`config.mk`:
```
export PLATFORM = asap7
export DESIGN_NAME = wb_addr_gen
export DESIGN_NICKNAME = d
export VERILOG_FILES = /design/src/rtl/wb_addr_gen.sv
export SDC_FILE = /design/constraint.sdc
export NUM_CORES = 1
export LEC_CHECK = 0
export BUFFER_PORTS_ARGS = -buffer_cell BUFx4_ASAP7_75t_R
export CORE_UTILIZATION = 45
export CORNER = TC
export CTS_CLUSTER_SIZE = 40
export DETAILED_ROUTE_END_ITERATION = 10
export PLACE_DENSITY_LB_ADDON = 0.15
export SYNTH_ARGS = -nofsm -noshare
export SYNTH_HDL_FRONTEND = slang
export SYNTH_SLANG_ARGS = --single-unit
```
`constraint.sdc`:
```
# times in ps, capacitances in fF
create_clock -name clk -period 880 [get_ports clk]
set_input_delay 176 -clock clk [delete_from_list [all_inputs] [get_ports clk]]
set_output_delay 176 -clock clk [all_outputs]
set_load 0.5 [all_outputs]
```
`src/rtl/wb_addr_gen.sv`:
```
// Write-back address generator: after a start pulse waits out the array latency, then
// emits registered SRAM write enable/address/data for two column groups, group 1 skewed.
module wb_addr_gen #(
    parameter int ARRAY_LAT  = 16,
    parameter int NUM_WORDS  = 99,
    parameter int GROUP_SKEW = 4,
    parameter int ADDR_W     = 10,
    parameter int DW         = 32,
    parameter int IDLE_ADDR  = 127
) (
    input  logic              clk,
    input  logic              srstn,
    input  logic              start,
    input  logic [4*DW-1:0]   result_g0,
    input  logic [4*DW-1:0]   result_g1,
    output logic              sram_wen_a0,
    output logic [ADDR_W-1:0] sram_waddr_a0,
    output logic [4*DW-1:0]   sram_wdata_a0,
    output logic              sram_wen_a1,
    output logic [ADDR_W-1:0] sram_waddr_a1,
    output logic [4*DW-1:0]   sram_wdata_a1,
    output logic              busy,
    output logic              done
);

    localparam int SW = 7;
    localparam int CW = (ARRAY_LAT > 1) ? $clog2(ARRAY_LAT) : 1;
    localparam logic [CW-1:0] WAIT_LOAD = CW'(ARRAY_LAT - 1);
    localparam logic [SW-1:0] S_LAST    = SW'(NUM_WORDS + GROUP_SKEW - 1);

    typedef enum logic [1:0] {IDLE, WAIT, WRITE, DONE} state_t;

    state_t          state_reg, state_next;
    logic [CW-1:0]   cnt_reg, cnt_next;
    logic [SW-1:0]   s_reg, s_next;
    logic            busy_reg, busy_next;
    logic            done_reg, done_next;

    logic [4*DW-1:0] result [2];
    assign result[0] = result_g0;
    assign result[1] = result_g1;

    always_ff @(posedge clk) begin
        if (!srstn) begin
            state_reg <= IDLE;
            cnt_reg   <= '0;
            s_reg     <= '0;
        end else begin
            state_reg <= state_next;
            cnt_reg   <= cnt_next;
            s_reg     <= s_next;
        end
    end

    // The done pulse falls in an IDLE cycle; a start coinciding with it is dropped.
    always_comb begin
        state_next = state_reg;
        cnt_next   = cnt_reg;
        s_next     = s_reg;
        case (state_reg)
            IDLE: begin
                if (start && !done_reg) begin
                    state_next = WAIT;
                    cnt_next   = WAIT_LOAD;
                end
            end
            WAIT: begin
                s_next = '0;
                if (cnt_reg == '0) state_next = WRITE;
                else               cnt_next   = cnt_reg - 1'b1;
            end
            WRITE: begin
                s_next = s_reg + 1'b1;
                if (s_reg == S_LAST) state_next = DONE;
            end
            default: state_next = IDLE;
        endcase
    end

    always_comb begin
        busy_next = (state_next != IDLE);
        done_next = (state_reg == DONE);
    end

    always_ff @(posedge clk) begin
        if (!srstn) begin
            busy_reg <= 1'b0;
            done_reg <= 1'b0;
        end else begin
            busy_reg <= busy_next;
            done_reg <= done_next;
        end
    end

    assign busy = busy_reg;
    assign done = done_reg;

    for (genvar gi = 0; gi < 2; gi++) begin : g_grp
        localparam logic [SW-1:0] OFF = SW'(gi * GROUP_SKEW);
        logic [SW-1:0]     rel;
        logic              hit;
        logic              wen_reg;
        logic [ADDR_W-1:0] addr_reg;
        logic [4*DW-1:0]   data_reg;

        // rel wraps high when s < OFF; NUM_WORDS+GROUP_SKEW <= 127 keeps that out of range.
        always_comb begin
            rel = s_reg - OFF;
            hit = (state_reg == WRITE) && (rel < SW'(NUM_WORDS));
        end

        always_ff @(posedge clk) begin
            if (!srstn) begin
                wen_reg  <= 1'b1;
                addr_reg <= ADDR_W'(IDLE_ADDR);
                data_reg <= '0;
            end else begin
                wen_reg  <= !hit;
                addr_reg <= hit ? ADDR_W'(rel) : ADDR_W'(IDLE_ADDR);
                if (hit) data_reg <= result[gi];
            end
        end
    end

    assign sram_wen_a0   = g_grp[0].wen_reg;
    assign sram_waddr_a0 = g_grp[0].addr_reg;
    assign sram_wdata_a0 = g_grp[0].data_reg;
    assign sram_wen_a1   = g_grp[1].wen_reg;
    assign sram_waddr_a1 = g_grp[1].addr_reg;
    assign sram_wdata_a1 = g_grp[1].data_reg;

endmodule

```
==> summary.txt, run 1 <==
Run status
  – Failing checks: slew limit
  – Status: finished, violations left

Worst setup path
  – Crit path launch: srstn
  – Critical Path Sink Type: flop
  – Data arrival time of the worst path: 591 ps
  – R2R Path Start: state_reg[1]
  – Reg2Reg Setup Slack: 374 ps
  – Worst setup path endpoint: sram_wdata_a1[20]
  – RR Endpoint: sram_wdata_a1[93]
  – Classification of the worst setup path: primary input to flop
  – CP max FO: 120
  – Required time worst endpoint: 956 ps
  – Reg2reg path depth: 5
  – Startpoint Class: primary input

Global routing
  – First-pass GRT wire length: 5.97 mm
  – GRT Overall Usage: 11.7%
  – Total grt overflow: 0
  – Vias in the first global route: 10,677
  – Largest net degree at the start of global routing: 155

Power and ir drop
  – Static Leak: 224 nW
  – Total power: 0.000782 W
  – PD cells: 3840 mW/mm^2
  – Worst VDD drop: 1080 uV

Detailed routing
  – Routed WL per cell: 2.43 um
  – Routed vias: 11,837
  – Antenna Nets Post-Route: 0
  – Final wirelength: 4.04 mm
  – Initial DRC count: 520
  – Pre-Repair DR Iteration Count: 4
  – Remaining DRCs: 0
  – Drt via density: 7.13

Clocking
  – CTS Buf Count: 34
  – CTS tree: done
  – Longest Clk Path Bufs: 3
  – Worst skew pair latency: 92 ps
  – Worst-path clk slew: 16 ps
  – Post-CTS Resized: 0
  – Cts hold-fix bufs: 0
  – H-tree levels: 2
  – Clock Tree Root: BUFx4
  – Clk sinks: 287
  – Postcts setup bufs: 0

Flow run
  – Max_cap viols: 0

STA
  – RSZ-0062 raised after global routing: false
  – Min cycle time layout: 515 ps
  – Worst slew margin: -23.4%
  – Tcrit/Tclk final: 58.5%
  – Final Hold Viols: 0
  – Final Setup Violations: 0
  – Slew Viols, Final: 100
  – Final worst slack: 365 ps
  – Setup TNS: 0 ps
  – Max Clock Skew: 6.02 ps
  – Actual slew at the worst max-slew pin: 395 ps
  – FMAX: 1.94 GHz

Logic synthesis
  – Ys Warns: 1
  – Ranking of synthesized cells by area: DFFHQNx1 57%, AO32x1 19%, INVx1 8.7%
  – Most frequent cell after synthesis: INVx1
  – Post-synth top area share: 57.4%
  – Prevailing post-synth register cell: DFFHQNx1
  – #FFs+latches synth: 287
  – Post-Syn Instances: 1,026
  – Commonest cells in the netlist: 290 x INVx1, 287 x DFFHQNx1, 237 x AO32x1
  – Netlist Area Pre-Place: 146 um^2
  – Yosys top cell by area: DFFHQNx1
  – Register area share after synthesis: 57.4%
  – Library cells used by synthesis: 29
  – Synth Area per Inst: 0.142 um^2
  – Post-synthesis async set-or-reset flop share: 0%

Finish
  – Fill count: 1,638
  – Diode count: 0
  – Share of cells above drive strength 1: 42.4%
  – Layout area overhead: 39.6%
  – Layout Utilization: 63.7%
  – # nets final: 1,763

Min path
  – Worst min path class: flop to flop

Place
  – Place WS: 274 ps
  – GPL Wtd Cong: 0.589
  – Port Buf Inserts: 532
  – HPWL after DPL: 2.92 mm

Floorplanning
  – Die width: 20.0 um
  – Initial Util: 45.6%
  – Io pins: 539
  – Core area: 319 um^2
  – DIE AREA: 400 um^2
  – Rows: 66
  – Height of the die: 20.0 um
[cell type report]
class                           count  area, um^2  area share, %
Clock buffer                       60        8.27           4.06
Inverter                          291        12.7           6.26
Multi-Input combinational cell    347        39.5           19.4
Sequential cell                   287        83.7           41.1
Tap cell                          132        3.85           1.89
Tie cell                            6       0.262          0.129
Timing Repair Buffer              537        55.3           27.2
[worst min-delay path by stage]
stage / start / end / slack (ps) / cells past startpoint
floorplan: s_reg[4] / sram_waddr_a0[4] / 66 / 2
global placement: sram_wdata_a0[69] / sram_wdata_a0[69] / 66 / 2
detailed placement: sram_wdata_a1[114] / sram_wdata_a1[114] / 67 / 2
CTS: sram_wdata_a1[18] / sram_wdata_a1[18] / 67 / 2
global route: sram_wdata_a1[75] / sram_wdata_a1[75] / 68 / 2
finish: sram_wdata_a1[99] / sram_wdata_a1[99] / 67 / 2
[routing by layer]
metal / vias up / track usage, % / routed length (um)
M7: - / 0 / 0
M6: 0 / 0 / 0
M5: 2 / 5.78 / 339
M4: 299 / 11.5 / 890
M3: 1046 / 18.2 / 1510
M2: 5977 / 23.4 / 1300
M1: 4513 / - / -
[through the flow]
stage / instances / hold WS, ps / area [um^2]
6_report: 1660 / 66.8 / 204
5_1_grt: 1660 / 68.3 / 204
2_1_floorplan: 1031 / 65.7 / 146
4_1_cts: 1659 / 67.1 / 203
3_3_place_gp: 1599 / 66.5 / 195
3_5_place_dp: 1599 / 67.0 / 195
[placed cells by master, fill, tap and decap left out, drive strengths merged, types with 2 or more instances in the layout]
| cell | n |
|---|---|
| OA211 | 6 |
| TIELO | 6 |
| OR3 | 12 |
| AND3 | 11 |
| OR4 | 6 |
| OR2 | 3 |
| NAND2 | 12 |
| AO21 | 6 |
| OR5 | 2 |
| OA21 | 11 |
| AO32 | 256 |
| AND5 | 2 |
| NOR2 | 6 |
| AND2 | 4 |
| DFFHQN | 287 |
| AND4 | 3 |
| BUF | 597 |
| XNOR2 | 4 |
| INV | 291 |
[cells by family (layout without fill, tap and decap cells)]
logic type	after synthesis	after routing	share of synthesized area [%]
buffers and inverters	391	888	15.5
flip-flops	287	287	57.4
AO/OA/AOI/OAI	281	281	22.5
AND/OR/NAND/NOR	62	62	4.12
XOR/XNOR	4	4	0.440
other	1	6	0.0300
[worst max-delay path, cell delays in order]
cell	delay (ps)
BUFx4	61
INVx1	38
OR4x2	61
NOR2x1	88
BUFx6f	67
AO32x2	56
[power breakdown]
part	internal (W)	switching (W)
Combinational	0.0000468	0.0000261
Clock	0.000170	0.000131
Sequential	0.000403	0.00000454
Total	0.000620	0.000162
Note: power is estimated with default switching activity, not from simulation.
==> inputs of run 2 (changes only) <==
CORE_UTILIZATION = 43   (was 45)
clock period = 440 ps   (was 880 ps; I/O delays follow)
==> summary.txt, run 2 (same netlist as run 1, synthesis figures left out) <==
Min path
  – Hold path start: result_g0[62] (was sram_wdata_a1[99])
  – Worst min path class: primary input to flop (was flop to flop)
  – Hold Path Stages: 2 (unchanged)
  – Hold Path End: sram_wdata_a0[62] (was sram_wdata_a1[99])

Finish
  – # nets final: 1,773 (was 1,763)
  – Commonest non-fill, non-tap cells in the layout: 537 x BUFx4, 290 x INVx1, 287 x DFFHQNx1 (unchanged)
  – Design Area, Final: 205 um^2 (was 204 um^2)
  – Commonest non-fill, non-tap cell in the layout: BUFx4 (unchanged)
  – Share of cells above drive strength 1: 42.7% (was 42.4%)
  – Layout area overhead: 40.6% (was 39.6%)
  – Layout Utilization: 61.7% (was 63.7%)
  – Diode count: 0 (unchanged)

Flow run
  – Max_cap viols: 0 (unchanged)

Floorplanning
  – Die width: 20.4 um (was 20.0 um)
  – Rows: 67 (was 66)
  – Io pins: 539 (unchanged)
  – Initial Util: 43.9% (was 45.6%)
  – DIE AREA: 417 um^2 (was 400 um^2)
  – Core area: 332 um^2 (was 319 um^2)
  – Height of the die: 20.4 um (was 20.0 um)

Clocking
  – Post-CTS Resized: 0 (unchanged)
  – Clk sinks: 287 (unchanged)
  – Postcts setup bufs: 0 (unchanged)
  – CTS tree: done (unchanged)
  – Longest Clk Path Bufs: 3 (unchanged)
  – CTS Buf Count: 35 (was 34)
  – H-tree levels: 2 (unchanged)
  – Cts hold-fix bufs: 0 (unchanged)
  – Worst skew pair latency: 93 ps (was 92 ps)
  – Worst-path clk slew: 16 ps (about the same)
  – Clock Tree Root: BUFx4 (unchanged)

Power and ir drop
  – Clock network power share: 38.4% (was 38.5%)
  – Net Switching: 0.000325 W (was 0.000162 W)
  – Sequential share of power: 51.9% (was 52.1%)
  – Worst VDD drop: 2160 uV (was 1080 uV)
  – PD cells: 7650 mW/mm^2 (was 3840 mW/mm^2)
  – Static Leak: 227 nW (was 224 nW)
  – Switching share of power: 20.7% (about the same)
  – Internal power: 0.00124 W (was 0.000620 W)
  – Comb pwr share: 9.7% (was 9.3%)

Global routing
  – Largest net degree at the start of global routing: 272 (was 155)
  – GR peak layer: M2 (unchanged)
  – Total grt overflow: 0 (unchanged)
  – Grt M3 use: 18.7% (was 18.2%)
  – GRT Overall Usage: 11.2% (was 11.7%)
  – First-pass GRT wire length: 5.93 mm (was 5.97 mm)
  – M4 Use GR: 10.2% (was 11.5%)
  – Vias in the first global route: 10,850 (was 10,677)
  – M2 usage: 22.5% (was 23.4%)

Detailed routing
  – Antenna Nets Post-Route: 0 (unchanged)
  – Drt via density: 7.10 (was 7.13)
  – Final wirelength: 4.09 mm (was 4.04 mm)
  – Pre-Repair DR Iteration Count: 4 (unchanged)
  – Initial DRC count: 394 (was 520)
  – Routed WL per cell: 2.45 um (was 2.43 um)
  – Routed vias: 11,853 (was 11,837)
  – Remaining DRCs: 0 (unchanged)

Place
  – GPL Wtd Cong: 0.584 (was 0.589)
  – Placed cell area: 196 um^2 (was 195 um^2)
  – HPWL after DPL: 3.01 mm (was 2.92 mm)
  – Place WS: 83.4 ps (was 274 ps)
  – Port Buf Inserts: 532 (unchanged)

Worst setup path
  – RR Endpoint: sram_wdata_a1[94] (was sram_wdata_a1[93])
  – Required time worst endpoint: 523 ps (was 956 ps)
  – Data arrival time of the worst path: 461 ps (was 591 ps)
  – Reg2reg path depth: 5 (unchanged)
  – CP max FO: 59 (was 120)
  – Reg2Reg Setup Slack: 62 ps (was 374 ps)
  – R2R Path Start: s_reg[2] (was state_reg[1])
  – Classification of the worst setup path: flop to flop (was primary input to flop)
  – Critical Path Sink Type: flop (unchanged)
  – Startpoint Class: flop (was primary input)

STA
  – Worst slew margin: 30.8% (was -23.4%)
  – Final worst slack: 61.9 ps (was 365 ps)
  – FMAX: 2.64 GHz
  – Max Clock Skew: 7.14 ps (was 6.02 ps)
  – Slew Viols, Final: 0 (was 100)
  – Final Hold Viols: 0 (unchanged)
  – Tcrit/Tclk final: 85.9%
  – Final hold slack: 22.0 ps (was 66.8 ps)
  – Final Setup Violations: 0 (unchanged)
  – Min cycle time layout: 378 ps
  – RSZ-0062 raised after global routing: false (unchanged)
  – Actual slew at the worst max-slew pin: 221 ps (was 395 ps)
  – Setup TNS: 0 ps (unchanged)

Run status
  – Status: finished clean (was finished, violations left)
[run 2: cell types whose count changed in the layout (fill, tap and decap cells not counted)]
cell    delta
BUFx10     +3
BUFx2      -3
BUFx24     +1
BUFx3      +3
BUFx4f     -1
BUFx6f     +3
INVx3      +1
[run 2: routing by layer]
layer / share of wire, % / routed length, um
M3: 39 / 1580
M6: 0 / 0
M4: 22 / 921
M5: 8.2 / 334
M2: 31 / 1260
M7: 0 / 0
[run 2: how the worst max path moves through the flow]
stage | to | depth (start not counted) | from
after floorplan | sram_wdata_a1[17] | 7 | s_reg[2]
after global placement | sram_wdata_a1[94] | 5 | s_reg[2]
after detailed placement | sram_wdata_a1[17] | 5 | s_reg[2]
after CTS | sram_wdata_a1[17] | 5 | s_reg[2]
after global routing | sram_wdata_a1[24] | 5 | s_reg[2]
final | sram_wdata_a1[94] | 5 | s_reg[2]
[run 2: area by class of cell]
type | count | area, um^2
multi-input cells | 347 | 39.5
repair buffers | 546 | 56.8
inverters | 291 | 12.7
fillers | 1689 | 127
clock inverters | 1 | 0.0729
tie cells | 6 | 0.262
clock buffers | 57 | 8.14
flip-flops and latches | 287 | 83.7
well taps | 134 | 3.91
[run 2: worst max-delay path: stages (launching register included)]
cell and delay, ps:
DFFHQNx1 93, NOR3x2 36, OA211x2 49, OR3x1 65, BUFx6f 44, AO32x2 56
[run 2: power by group through the flow]
stage          sequential, W  combinational [W]  clock (W)
2_1_floorplan       0.000838          0.0000607          0
5_1_grt             0.000814           0.000158   0.000634
6_report            0.000814           0.000152   0.000603
4_1_cts             0.000814           0.000150   0.000610
3_5_place_dp        0.000839           0.000149          0
3_3_place_gp        0.000839           0.000149          0
[run 2: through the flow]
stage / total power [W] / instances
global placement: 0.000987 / 1609
finish: 0.00157 / 1669
CTS: 0.00157 / 1667
global route: 0.00161 / 1669
detailed placement: 0.000988 / 1609
floorplan: 0.000899 / 1031
==> inputs of run 3 (changes only) <==
RECOVER_POWER = 100   (was not set)
SLEW_MARGIN = 20   (was not set)
clock period = 338 ps   (was 440 ps; I/O delays follow)
==> summary.txt, run 3 (same netlist as run 1, synthesis figures left out) <==
STA
  – Tcrit/Tclk final: 101% (was 85.9%)
  – Min cycle time layout: 341 ps (was 378 ps)
  – Final hold slack: 17.6 ps (was 22.0 ps)
  – Actual slew at the worst max-slew pin: 267 ps (was 221 ps)
  – Setup TNS: -14.6 ps (was 0 ps)
  – Max Clock Skew: 6.58 ps (was 7.14 ps)
  – FMAX: 2.94 GHz (was 2.64 GHz)
  – Worst slew margin: 16.5% (was 30.8%)
  – Final worst slack: -2.65 ps (was 61.9 ps)
  – Final Hold Viols: 0 (unchanged)
  – Slew Viols, Final: 0 (unchanged)
  – Final Setup Violations: 8 (was 0)

Global routing
  – GR peak layer: M2 (unchanged)
  – First-pass GRT wire length: 6.48 mm (was 5.93 mm)
  – Vias in the first global route: 12,312 (was 10,850)
  – GRT Overall Usage: 12.2% (was 11.2%)
  – Grt M3 use: 22.2% (was 18.7%)
  – Largest net degree at the start of global routing: 122 (was 272)
  – M4 Use GR: 8.89% (was 10.2%)
  – Total grt overflow: 0 (unchanged)
  – M2 usage: 24.7% (was 22.5%)

Worst setup path
  – Critical Path Sink Type: flop (unchanged)
  – Reg2reg path depth: 6 (was 5)
  – Slowest-stage cell, CP: DFFHQNx1 (unchanged)
  – R2R Path Start: s_reg[3] (was s_reg[2])
  – Crit-path leading delay family: compound AO/OA/AOI/OAI gates (unchanged)
  – Sequence of cells on the critical path: BUFx3 > NAND2x1 > OA211x2 > OR3x1 > BUFx10 > AO32x2 (was NOR3x2 > OA211x2 > OR3x1 > BUFx6f > AO32x2)
  – Worst path bufs/invs: 2 (was 1)
  – Classification of the worst setup path: flop to flop (unchanged)
  – Required time worst endpoint: 422 ps (was 523 ps)
  – RR Endpoint: sram_wdata_a1[20] (was sram_wdata_a1[94])
  – CP max FO: 84 (was 59)
  – Startpoint Class: flop (unchanged)
  – Crit path launch: s_reg[3] (was s_reg[2])
  – CP max stage delay: 62 ps (was 93 ps)
  – Data arrival time of the worst path: 425 ps (was 461 ps)
  – Reg2Reg Setup Slack: -3 ps (was 62 ps)

Finish
  – Share of cells above drive strength 1: 51.3% (was 42.7%)
  – # nets final: 2,042 (was 1,773)
  – Commonest non-fill, non-tap cells in the layout: 537 x BUFx4, 291 x INVx1, 285 x DFFHQNx1 (was 537 x BUFx4, 290 x INVx1, 287 x DFFHQNx1)
  – Design Area, Final: 224 um^2 (was 205 um^2)
  – Diode count: 0 (unchanged)
  – Commonest non-fill, non-tap cell in the layout: BUFx4 (unchanged)
  – Layout area overhead: 53.6% (was 40.6%)

Detailed routing
  – Drt via density: 6.86 (was 7.10)
  – Final wirelength: 4.44 mm (was 4.09 mm)
  – DR WL M4: 929 um (was 921 um)
  – Initial DRC count: 404 (was 394)
  – M2 wire length: 1.34 mm (was 1.26 mm)
  – Remaining DRCs: 0 (unchanged)
  – Pre-Repair DR Iteration Count: 4 (unchanged)
  – Routed WL per cell: 2.29 um (was 2.45 um)
  – Antenna Nets Post-Route: 0 (unchanged)
  – M3 wire length: 1.89 mm (was 1.58 mm)
  – Routed vias: 13,301 (was 11,853)

Run status
  – Status: finished, violations left (was finished clean)
  – Failing checks: setup timing

Clocking
  – CTS Buf Count: 35 (unchanged)
  – H-tree levels: 2 (unchanged)
  – Clock Tree Root: BUFx4 (unchanged)
  – CTS tree: done (unchanged)
  – Clk sinks: 287 (unchanged)
  – Longest Clk Path Bufs: 3 (unchanged)
  – Worst-path clk slew: 17 ps (was 16 ps)
  – Worst skew pair latency: 93 ps (about the same)

Place
  – Placed cell area: 197 um^2 (was 196 um^2)
  – GPL Wtd Cong: 0.597 (was 0.584)
  – Port Buf Inserts: 532 (unchanged)
  – HPWL after DPL: 3.09 mm (was 3.01 mm)

Flow run
  – Max_cap viols: 0 (unchanged)

Floorplanning
  – Height of the die: 20.4 um (unchanged)
  – DIE AREA: 417 um^2 (unchanged)
  – Io pins: 539 (unchanged)
  – Initial Util: 43.9% (unchanged)
  – Rows: 67 (unchanged)
  – Core area: 332 um^2 (unchanged)
  – Die width: 20.4 um (unchanged)

Power and ir drop
  – PD cells: 9360 mW/mm^2 (was 7650 mW/mm^2)
  – Static Leak: 245 nW (was 227 nW)
  – Total power: 0.00210 W (was 0.00157 W)
  – Worst VDD drop: 3190 uV (was 2160 uV)

Min path
  – Hold Path Stages: 3 (was 2)
  – Hold path start: result_g1[7] (was result_g0[62])
  – Worst min path class: primary input to flop (unchanged)
  – Hold Path End: sram_wdata_a1[7] (was sram_wdata_a0[62])
-- run 3: area by class of cell --
class	instances	area, um^2
inverter	291	12.7
clock buffer	57	8.14
tie	6	0.262
fill	1494	108
clock inverter	1	0.0729
tap	134	3.91
multi-input combinational	347	39.5
sequential	287	83.7
timing repair buffer	815	75.7
-- run 3: worst min-delay path: cells and delay by family --
kind | cells | cell delay, ps
compound gates | 1 | 19
buf+inv | 2 | 39
-- run 3: per-layer routing --
| layer | vias up | part of all wire (%) |
|---|---|---|
| M5 | 2 | 6.2 |
| M7 | - | 0 |
| M3 | 1306 | 43 |
| M4 | 274 | 21 |
| M6 | 0 | 0 |
| M1 | 5067 | - |
| M2 | 6652 | 30 |
-- run 3: through the flow --
step / setup slack (ps) / instances / util [%]
after floorplan: 47.0 / 1031 / -
after global placement: 21.3 / 1622 / 59.3
after detailed placement: 14.5 / 1622 / 59.3
after CTS: 10.4 / 1919 / 67.0
after global routing: -14.4 / 1938 / 67.4
final: -2.65 / 1938 / 67.4
-- run 3: how the worst max path moves through the flow --
stage,to,slack [ps],cells past startpoint
2_1_floorplan,sram_wdata_a1[17],47,7
3_3_place_gp,sram_wdata_a1[94],21,5
3_5_place_dp,sram_wdata_a1[93],15,5
4_1_cts,sram_wdata_a1[23],10,5
5_1_grt,sram_wdata_a1[26],-14,6
6_report,sram_wdata_a1[20],-3,6
-- run 3: power by group --
part	internal, W	total (W)	switching, W	leakage [nW]
logic	0.000161	0.000250	0.0000886	171
registers	0.00105	0.00106	0.00000920	62.9
clock network	0.000440	0.000787	0.000347	10.6
-- run 3: timing repair --
action	4_1_cts	5_1_grt
endpoints found under the hold margin	239	17
endpoints found under the setup margin	0	66
resized for setup	0	4
hold buffers	239	17
setup buffers	0	2
